===== src/rtl/regfile_xfer.sv =====
// ============================================================================
// Module   : regfile_xfer
// Brief    : Debug engine that dumps x0..x31 to a stream or loads them from one.
//            Optional load path is built only when REGFILE_XFER_LOAD_EN is defined.
// Revision : 1.0 - initial release
// ============================================================================
`default_nettype none

module regfile_xfer #(
    parameter int NREGS = 32,
    parameter int XLEN  = 32
) (
    input  logic            clk,
    input  logic            rst_n,
    input  logic            start,
    input  logic            mode,
    input  logic            abort,
    output logic            busy,
    output logic            done,
    output logic [4:0]      rf_raddr,
    input  logic [XLEN-1:0] rf_rdata,
    output logic            rf_we,
    output logic [4:0]      rf_waddr,
    output logic [XLEN-1:0] rf_wdata,
    output logic            out_valid,
    input  logic            out_ready,
    output logic [XLEN-1:0] out_data,
    output logic            out_last,
    input  logic            in_valid,
    output logic            in_ready,
    input  logic [XLEN-1:0] in_data
);

    localparam logic [2:0] c_idle  = 3'd0;
    localparam logic [2:0] c_dread = 3'd1;
    localparam logic [2:0] c_dsend = 3'd2;
    localparam logic [2:0] c_done  = 3'd4;
`ifdef REGFILE_XFER_LOAD_EN
    localparam logic [2:0] c_load  = 3'd3;
`endif
    localparam logic [4:0] c_last  = 5'(NREGS - 1);

    logic [2:0]      r_state;
    logic [2:0]      w_state_nxt;
    logic [4:0]      r_idx;
    logic            r_out_valid;
    logic            r_out_last;
    logic [XLEN-1:0] r_out_data;
    logic            r_we;
    logic [4:0]      r_waddr;
    logic [XLEN-1:0] r_wdata;
    logic            w_abort;

    assign w_abort = abort && (r_state != c_idle);

    always_ff @(posedge clk or negedge rst_n) begin
        if (!rst_n) begin
            r_state <= c_idle;
        end else begin
            r_state <= w_state_nxt;
        end
    end

    always_comb begin
        w_state_nxt = r_state;
        case (r_state)
            c_idle: begin
                if (start && !abort) begin
                    if (!mode) begin
                        w_state_nxt = c_dread;
                    end
`ifdef REGFILE_XFER_LOAD_EN
                    else begin
                        w_state_nxt = c_load;
                    end
`endif
                end
            end
            c_dread: w_state_nxt = c_dsend;
            c_dsend: begin
                if (r_out_valid && out_ready) begin
                    w_state_nxt = r_out_last ? c_done : c_dread;
                end
            end
`ifdef REGFILE_XFER_LOAD_EN
            c_load: begin
                if (in_valid && (r_idx == c_last)) begin
                    w_state_nxt = c_done;
                end
            end
`endif
            c_done:  w_state_nxt = c_idle;
            default: w_state_nxt = c_idle;
        endcase
        if (w_abort) begin
            w_state_nxt = c_idle;
        end
    end

    // Write strobe defaults low so it lasts exactly one cycle per acceptance.
    always_ff @(posedge clk or negedge rst_n) begin
        if (!rst_n) begin
            r_idx       <= 5'd0;
            r_out_valid <= 1'b0;
            r_out_last  <= 1'b0;
            r_out_data  <= '0;
            r_we        <= 1'b0;
            r_waddr     <= 5'd0;
            r_wdata     <= '0;
        end else begin
            r_we <= 1'b0;
            if (w_abort) begin
                r_idx       <= 5'd0;
                r_out_valid <= 1'b0;
                r_out_last  <= 1'b0;
            end else begin
                case (r_state)
                    c_idle: r_idx <= 5'd0;
                    c_dread: begin
                        r_out_data  <= rf_rdata;
                        r_out_valid <= 1'b1;
                        r_out_last  <= (r_idx == c_last);
                    end
                    c_dsend: begin
                        if (r_out_valid && out_ready) begin
                            r_out_valid <= 1'b0;
                            if (!r_out_last) begin
                                r_idx <= r_idx + 5'd1;
                            end
                        end
                    end
`ifdef REGFILE_XFER_LOAD_EN
                    c_load: begin
                        if (in_valid) begin
                            r_we    <= (r_idx != 5'd0);
                            r_waddr <= r_idx;
                            r_wdata <= in_data;
                            if (r_idx != c_last) begin
                                r_idx <= r_idx + 5'd1;
                            end
                        end
                    end
`endif
                    c_done: begin
                        r_idx      <= 5'd0;
                        r_out_last <= 1'b0;
                    end
                    default: r_idx <= 5'd0;
                endcase
            end
        end
    end

    assign busy      = (r_state != c_idle);
    assign done      = (r_state == c_done);
    assign rf_raddr  = ((r_state == c_dread) || (r_state == c_dsend)) ? r_idx : 5'd0;
    assign out_valid = r_out_valid;
    assign out_last  = r_out_last;
    assign out_data  = r_out_data;
    assign rf_waddr  = r_waddr;
    assign rf_wdata  = r_wdata;

`ifdef REGFILE_XFER_LOAD_EN
    assign in_ready = (r_state == c_load);
    assign rf_we    = r_we;
`else
    logic w_unused;
    assign w_unused = ^{in_valid, in_data, r_we};
    assign in_ready = 1'b0;
    assign rf_we    = 1'b0;
`endif

endmodule

`default_nettype wire


===== config.mk =====
export PLATFORM = asap7
export DESIGN_NAME = regfile_xfer
export DESIGN_NICKNAME = d
export VERILOG_FILES = /design/src/rtl/regfile_xfer.sv
export SDC_FILE = /design/constraint.sdc
export NUM_CORES = 1
export LEC_CHECK = 0
export ABC_AREA = 1
export BUFFER_PORTS_ARGS = -buffer_cell BUFx4_ASAP7_75t_R
export CAP_MARGIN = 20
export CORE_UTILIZATION = 30
export CORNER = BC
export CTS_CLUSTER_SIZE = 24
export DETAILED_ROUTE_END_ITERATION = 6
export PLACE_DENSITY = 0.65
export RECOVER_POWER = 50
export SLEW_MARGIN = 10
export SYNTH_ARGS = -nofsm -noshare
export SYNTH_HDL_FRONTEND = slang
export SYNTH_SLANG_ARGS = --single-unit

===== constraint.sdc =====
# times in ps, capacitances in fF
create_clock -name clk -period 258 [get_ports clk]
set_input_delay 12.9 -clock clk [delete_from_list [all_inputs] [get_ports clk]]
set_output_delay 12.9 -clock clk [all_outputs]
set_load 3 [all_outputs]

==> reports/qor.yml, run 1 <==
globalplace.congestion: 0.507
maxCapViolCount: 0
crit_path_end_kind: "output port"
fp.dieArea_um2: 158
htree_levels: 2
hold_violations: 0
r2r_end: "out_data[18]"
core_um2: 108
cts_resized: 0
p_comb_share_pct: 55.2
grt_pass1_wl_mm: 1.13
p_sw_uw: 520
wl_um: 696
finalNetCount: 513
clock_sinks: 42
grt_max_degree: 43
ys_types: 22
p_int_uw: 783
drc: 0
cts_tree: "built"
final_cell_area_um2: 49.2
nFillCells: 541
final.min_clock_period_ps: 235
firstDrtPassIters: 4
clkTransAtPathRegs_ps: 27
placed_area_um2: 43.6
start_util_pct: 31.0
start_kind: "flop"
wl_per_cell_um: 1.35
drive_gt1_share_pct: 37.6
avgViaCountPerCell: 4.93
finalPower_mw: 1.30
reg2reg_slack_ps: 50
netlist_instances: 256
p_seq_share_pct: 35.8
cp.required_ps: 245
avgSynthCellArea_um2: 0.131
synth_common_cells: "NOR2x1 (48), BUFx2 (42), DFFASRHQNx1 (42)"
grt_usage_pct: 5.37
holdPathStages: 5
antenna_cells: 0
synth-seq-area-share_pct: 47.5
grt_setup_unrepaired: "no"
synthTopCellsByArea: "DFFASRHQNx1 (47%), NOR2x1 (13%), BUFx2 (9.1%)"
area_growth_pct: 46.7
vias: 2551
synth_most_common_cell: "NOR2x1"
overflow: 0
setup_viol: 0
ys_ff_latch: 42
place.port_buffers: 78
root_buffer: "BUFx2"
grt_pass1_vias: 2629
cp_data_arrival_time_ps: 222
cts_buffers: 5
clock_latency_ps: 39
max_slew_margin_pct: 53.2
status: "completed"
hold_end: "r_state[2]"
yosysTopAreaCellShare_pct: 47.5
dp_hpwl_um: 498
drt_iter0_drc: 29
leakagePower_nw: 22.1
yosysTopAreaCell: "DFFASRHQNx1"
ys.warnings.count: 1
cts_buffer_depth: 2
worstMarginPinSlew_ps: 150
worstReg2RegStart: "r_state[1]"
ff2ff_path_depth: 5
tns_ps: 0
fmax_mhz: 4250
fin_skew_ps: 3.54
ir_worst_vdd_v: 0.00717
p_clk_share_pct: 9.0
hold_start: "mode"
synthesis.area_um2: 33.5
dieHeight_um: 12.6
num_rows: 38
die_x_um: 12.6
powerDensity_mw_per_mm2: 26500
path_class: "reg2out"
ant_nets: 0
fin_cells: 517
ios: 151
swShare_pct: 39.9
critPathMaxFanout: 6
fin_crit_sh_pct: 91.2
dpl.cell_count: 442
slew_violations: 0
synth-async-reset-ratio_pct: 100
hp-class: "in2reg"
yosys_most_used_dff: "DFFASRHQNx1"
## worst max path at each step
stage,from,to,slack (ps),depth (start not counted)
finish,r_state[1],rf_raddr[0],23,5
floorplan,r_state[2],r_idx[0],91,6
global placement,r_state[1],out_data[20],63,5
global route,r_state[1],rf_raddr[2],10,5
detailed placement,r_state[1],out_data[18],59,5
CTS,r_state[1],rf_raddr[1],21,5
## what timing repair did
action	CTS	global route
setup endpoints to repair	0	0
hold buffers	56	13
hold endpoints to repair	76	14
setup buffers	0	0
## metrics by stage
| step | util [%] | hold slack (ps) | setup slack, ps |
|---|---|---|---|
| 4_1_cts | 44.7 | 0.0993 | 20.6 |
| 3_3_place_gp | 40.4 | 28.7 | 63.3 |
| 5_1_grt | 45.5 | 3.24 | 9.90 |
| 2_1_floorplan | - | -4.00 | 91.2 |
| 6_report | 45.5 | 6.02 | 22.7 |
| 3_5_place_dp | 40.4 | 29.1 | 59.4 |
## registers in the layout (all words and copies together) (netlist names)
name	flops
out_valid	1
r_state	3
r_idx	5
out_data	32
out_last	1
## kinds of logic after synthesis
family,count (synthesis),share of synthesized area (%)
AOI/OAI and AO/OA,48,13.6
other,2,0.261
DFF,42,47.5
buffers and inverters,90,16.7
and+or+nand+nor,71,20.5
xor gates and xnor gates,3,1.43
## power by group through the flow
stage,Combinational (mW),Clock [mW],Sequential [mW]
finish,0.718,0.117,0.467
global route,0.753,0.131,0.474
CTS,0.718,0.123,0.468
detailed placement,0.698,0,0.474
global placement,0.694,0,0.473
floorplan,0.503,0,0.454
## cell usage in the layout, fill, tap and decap left out, types with 2 or more instances in the layout
| cell type | count |
|---|---|
| DFFASRHQNx1 | 42 |
| OA21x2 | 2 |
| AOI21x1 | 3 |
| BUFx6f | 2 |
| NOR2x1 | 48 |
| AO21x1 | 35 |
| TIELOx1 | 39 |
| NAND3x1 | 2 |
| OAI21x1 | 8 |
| BUFx4 | 78 |
| NAND2x1 | 13 |
| XOR2x2 | 2 |
| BUFx2 | 74 |
| TIEHIx1 | 42 |
| INVx1 | 41 |
| NOR3x1 | 2 |
| AND2x2 | 2 |
| NAND2x2 | 2 |
## worst max-delay path, stage by stage, from the launching register on
cell,delay (ps)
DFFASRHQNx1,69
NAND2x2,25
NOR2x1,19
NOR2x1,33
NOR2x1,12
BUFx4,23
## metal layers
metal	GRT usage, %	up-vias	routed length (um)
M7	0	-	0
M6	0	0	0
M5	2.32	0	46
M4	2.93	65	70
M3	11.0	161	332
M2	10.0	1309	247
M1	-	1016	-
## cell type report
cell class / instances / area [um2] / share of cell area [%]
inverters: 41 / 1.79 / 3.64
well taps: 76 / 2.22 / 4.50
tie cells: 81 / 3.54 / 7.20
multi-input cells: 122 / 11.9 / 24.2
flip-flops and latches: 42 / 15.9 / 32.4
clock buffers: 6 / 0.539 / 1.10
repair buffers: 149 / 13.3 / 27.0
No activity file was read; power rests on OpenSTA's default activity.
==> inputs of run 2 (changes only) <==
Settings changed: BUFFER_PORTS_ARGS -buffer_cell BUFx4_ASAP7_75t_R to not set, DONT_BUFFER_PORTS set to 1, PLACE_DENSITY 0.65 to 0.53.
==> reports/qor.yml, run 2 (synthesis gave the netlist of run 1 again) <==
status: "completed"
avgViaCountPerCell: 5.00
drt_iter0_drc: 48
area_growth_pct: 32.1
worstPathCellList: "NAND2x2 > NOR2x1 > NOR2x1 > NOR2x1"
final_cell_mix: "BUFx2 (111), NOR2x1 (48), DFFASRHQNx1 (42), TIEHIx1 (42), INVx1 (41)"
globalplace.congestion: 0.504
cts_buffer_depth: 2
p_int_uw: 749
overflow: 0
fin_skew_ps: 3.52
num_rows: 38
root_buffer: "BUFx2"
p_clk_share_pct: 12.3
fin_cells: 478
ir_worst_vdd_v: 0.00813
hold_violations: 0
multi_input_area_um2: 11.9
regArea_um2: 15.9
crit_path_end_kind: "output port"
fin_crit_sh_pct: 87.7
wl_per_cell_um: 1.45
core_um2: 108
grt_pass1_vias: 2490
antenna_cells: 0
p_comb_share_pct: 51.1
tns_ps: 0
start_kind: "flop"
crit_slowest_cell: "DFFASRHQNx1"
fp.dieArea_um2: 158
hp-class: "in2reg"
dpl.cell_count: 364
place.port_buffers: 0
grt_setup_unrepaired: "no"
largest_register_ffs: 32
dieHeight_um: 12.6
critPathMaxFanout: 6
p_seq_share_pct: 36.6
grt_max_degree: 43
ios: 151
worstMarginPinSlew_ps: 144
cp_data_arrival_time_ps: 213
start_util_pct: 31.0
firstDrtPassIters: 3
setup_viol: 0
cts_buffers: 5
path_class: "reg2out"
drive_gt1_share_pct: 31.6
max_slew_margin_pct: 55.0
vias: 2391
finalNetCount: 472
drc: 0
grt_pass1_wl_mm: 1.13
maxCapViolCount: 0
fmax_mhz: 4420
slowest_delay_ps: 69
placed_area_um2: 35.7
final.min_clock_period_ps: 226
final_cell_area_um2: 44.3
swShare_pct: 41.4
layout.cells.most_common: "BUFx2"
nFillCells: 557
die_x_um: 12.6
slew_violations: 0
powerDensity_mw_per_mm2: 28900
clock_latency_ps: 40
htree_levels: 2
clkTransAtPathRegs_ps: 28
clock_sinks: 42
wl_um: 693
p_sw_uw: 529
cts_tree: "built"
grt_usage_pct: 5.43
cp.required_ps: 245
critPathMostFrequentCell: "NOR2x1"
dp_hpwl_um: 466
leakagePower_nw: 18.1
cts_resized: 0
ant_nets: 0
run 2: cell types whose count changed in the layout (fill, tap and decap cells not counted):
cell | before | now
BUFx2 | 74 | 111
BUFx4 | 78 | 0
BUFx8 | 1 | 3
run 2: stage by stage:
stage               setup slack, ps  total power [mW]  utilization, %  hold WS, ps
finish                         31.7              1.28            41.0         5.45
global route                   21.1              1.33            41.0         3.12
CTS                            29.6              1.28            40.7        -6.31
detailed placement             58.7             0.970            33.0        -3.04
global placement               60.8             0.968            33.0        -3.05
floorplan                      91.2             0.957               -        -4.00
run 2: area by class of cell:
type	count	area share, %
inverters	41	4.05
flip-flops and latches	42	35.9
tie cells	81	8.00
multi-input cells	122	26.9
repair buffers	108	18.1
clock buffers	8	2.01
well taps	76	5.00
run 2: critical path: cells and delay by family, from the launching register on:
kind,cells,cell delay [ps]
flip-flops,1,69
AND/OR/NAND/NOR,4,101
run 2: what timing repair did:
item,CTS,global route
setup endpoints to repair,0,0
endpoints found under the hold margin,79,5
setup buffers,0,0
hold buffers,101,5
run 2: worst paths after layout:
check	from	endpoint	slack, ps	depth (start not counted)
hold reg to reg	r_idx[2]	r_idx[2]	46	1
max in group asynchronous	rst_n	out_data[5]	220	2
setup / recovery	r_state[1]	rf_raddr[1]	32	4
min in group asynchronous	rst_n	out_data[21]	7	2
hold / removal	rf_rdata[31]	out_data[31]	5	4
setup reg to reg	r_state[1]	out_data[20]	39	6
run 2: per-layer routing:
metal	GRT usage (%)	vias to the layer above	routed length (um)
M1	-	936	-
M2	10.7	1231	252
M3	10.6	158	320
M4	2.88	66	70
M5	2.54	0	50
M6	0	0	0
M7	0	-	0
run 2: power groups by stage:
| stage | Sequential, mW | Combinational (mW) | Clock [mW] |
|---|---|---|---|
| after detailed placement | 0.475 | 0.495 | 0 |
| final | 0.468 | 0.653 | 0.157 |
| after global placement | 0.473 | 0.495 | 0 |
| after global routing | 0.476 | 0.689 | 0.168 |
| after floorplan | 0.454 | 0.503 | 0 |
| after CTS | 0.468 | 0.651 | 0.161 |
==> inputs of run 3 (changes only) <==
Settings changed: HOLD_SLACK_MARGIN set to 12.0.
==> reports/qor.yml, run 3 (synthesis gave the netlist of run 1 again) <==
clkTransAtPathRegs_ps: 29
htree_levels: 2
hp-class: "in2reg"
die_x_um: 12.6
grt_pass1_vias: 2472
vias: 2590
grt_pass1_wl_mm: 1.13
cts_buffer_depth: 2
crit_path_end_kind: "output port"
hold_start: "abort"
area_growth_pct: 41.0
wl_um: 747
cts_tree: "built"
ios: 151
route.m3.wl_um: 362
start_kind: "flop"
globalplace.congestion: 0.504
final.min_clock_period_ps: 227
path_buf_inv: 0
largest_register_ffs: 32
fin_crit_sh_pct: 88.1
layout.cells.most_common: "BUFx2"
drive_gt1_share_pct: 37.9
wl_m4_um: 74
core_um2: 108
slew_violations: 0
cts_buffers: 5
grt_setup_unrepaired: "no"
drc: 0
overflow: 0
setup_viol: 0
cp_top_family: "simple AND/OR/NAND/NOR gates"
finalNetCount: 513
clock_sinks: 42
fin_skew_ps: 3.95
num_rows: 38
grt_max_degree: 34
start_util_pct: 31.0
dieHeight_um: 12.6
critPathMostFrequentCell: "NOR2x1"
startpoint: "r_state[1]"
cp_data_arrival_time_ps: 214
path_class: "reg2out"
ant_nets: 0
fin_util_pct: 43.8
root_buffer: "BUFx2"
firstDrtPassIters: 3
hold_violations: 0
final_cell_mix: "BUFx2 (152), NOR2x1 (48), DFFASRHQNx1 (42), TIEHIx1 (42), INVx1 (41)"
leakagePower_nw: 19.9
worstMarginPinSlew_ps: 110
crit_slowest_cell: "DFFASRHQNx1"
antenna_cells: 0
tns_ps: 0
cts_resized: 0
maxCapViolCount: 0
max_slew_margin_pct: 65.6
grt_usage_pct: 5.44
dp_hpwl_um: 466
fp.dieArea_um2: 158
ir_worst_vdd_v: 0.00703
slowest_delay_ps: 70
worstReg2RegStart: "r_state[1]"
place.port_buffers: 0
finalPower_mw: 1.30
wl_m2_um: 262
worstPathCellList: "NAND2x2 > NOR2x1 > NOR2x1 > NOR2x1"
cp.required_ps: 245
wl_per_cell_um: 1.44
status: "completed"
critPathMaxFanout: 6
avgViaCountPerCell: 4.99
fmax_mhz: 4400
powerDensity_mw_per_mm2: 27600
drt_iter0_drc: 46
clock_latency_ps: 40
run 3: cell types whose count changed in the layout (fill, tap and decap cells not counted), sizes merged:
cell  previous run  this run
BUF            116       157
run 3: per-layer routing:
layer  vias up  global-route usage (%)  part of all wire [%]
M5           0                    2.49                   6.2
M7           -                       0                     0
M1        1018                       -                     -
M4          66                    3.01                   9.9
M3         166                    10.5                    48
M2        1340                    10.8                    35
M6           0                       0                     0
run 3: worst register-to-register path: cells and delay by family (launching register included):
kind                   cells  stage delay, ps
AOI/OAI and AO/OA          1              13
DFF                        1              70
buffers and inverters      2              48
and+or+nand+nor            3              77
run 3: stage by stage:
step	area, um2	hold WS [ps]	std cells	setup slack [ps]
floorplan	37.0	-4.00	335	91.2
global placement	35.7	-3.05	364	60.8
detailed placement	35.7	-3.04	364	58.7
CTS	43.9	-6.89	473	29.6
global route	47.3	14.1	519	20.7
finish	47.3	15.0	519	30.7
run 3: final timing paths:
kind | endpoint | slack [ps] | cells past startpoint
worst min register to register | r_idx[2] | 47 | 1
worst min-delay path | r_state[1] | 15 | 4
worst max-delay path | rf_raddr[1] | 31 | 4
worst max register to register | out_data[20] | 39 | 6
min in group asynchronous | out_data[7] | 18 | 5
max in group asynchronous | out_data[22] | 198 | 5
run 3: final cells by class:
| type | count | area (um2) |
|---|---|---|
| fillers | 549 | 60.8 |
| repair buffers | 149 | 11.0 |
| multi-input cells | 122 | 11.9 |
| flip-flops and latches | 42 | 15.9 |
| tie cells | 81 | 3.54 |
| clock buffers | 8 | 0.889 |
| well taps | 76 | 2.22 |
| inverters | 41 | 1.79 |
run 3: repair_timing:
item | in CTS | in global routing
hold buffers | 101 | 46
setup buffers | 0 | 0
hold endpoints to repair | 84 | 23
run 3: power by group:
part / switching (mW) / internal [mW] / leakage (nW)
Clock: 0.0791 / 0.0785 / 0.674
Sequential: 0.0926 / 0.376 / 4.72
Combinational: 0.367 / 0.310 / 14.5
Total: 0.539 / 0.765 / 19.9
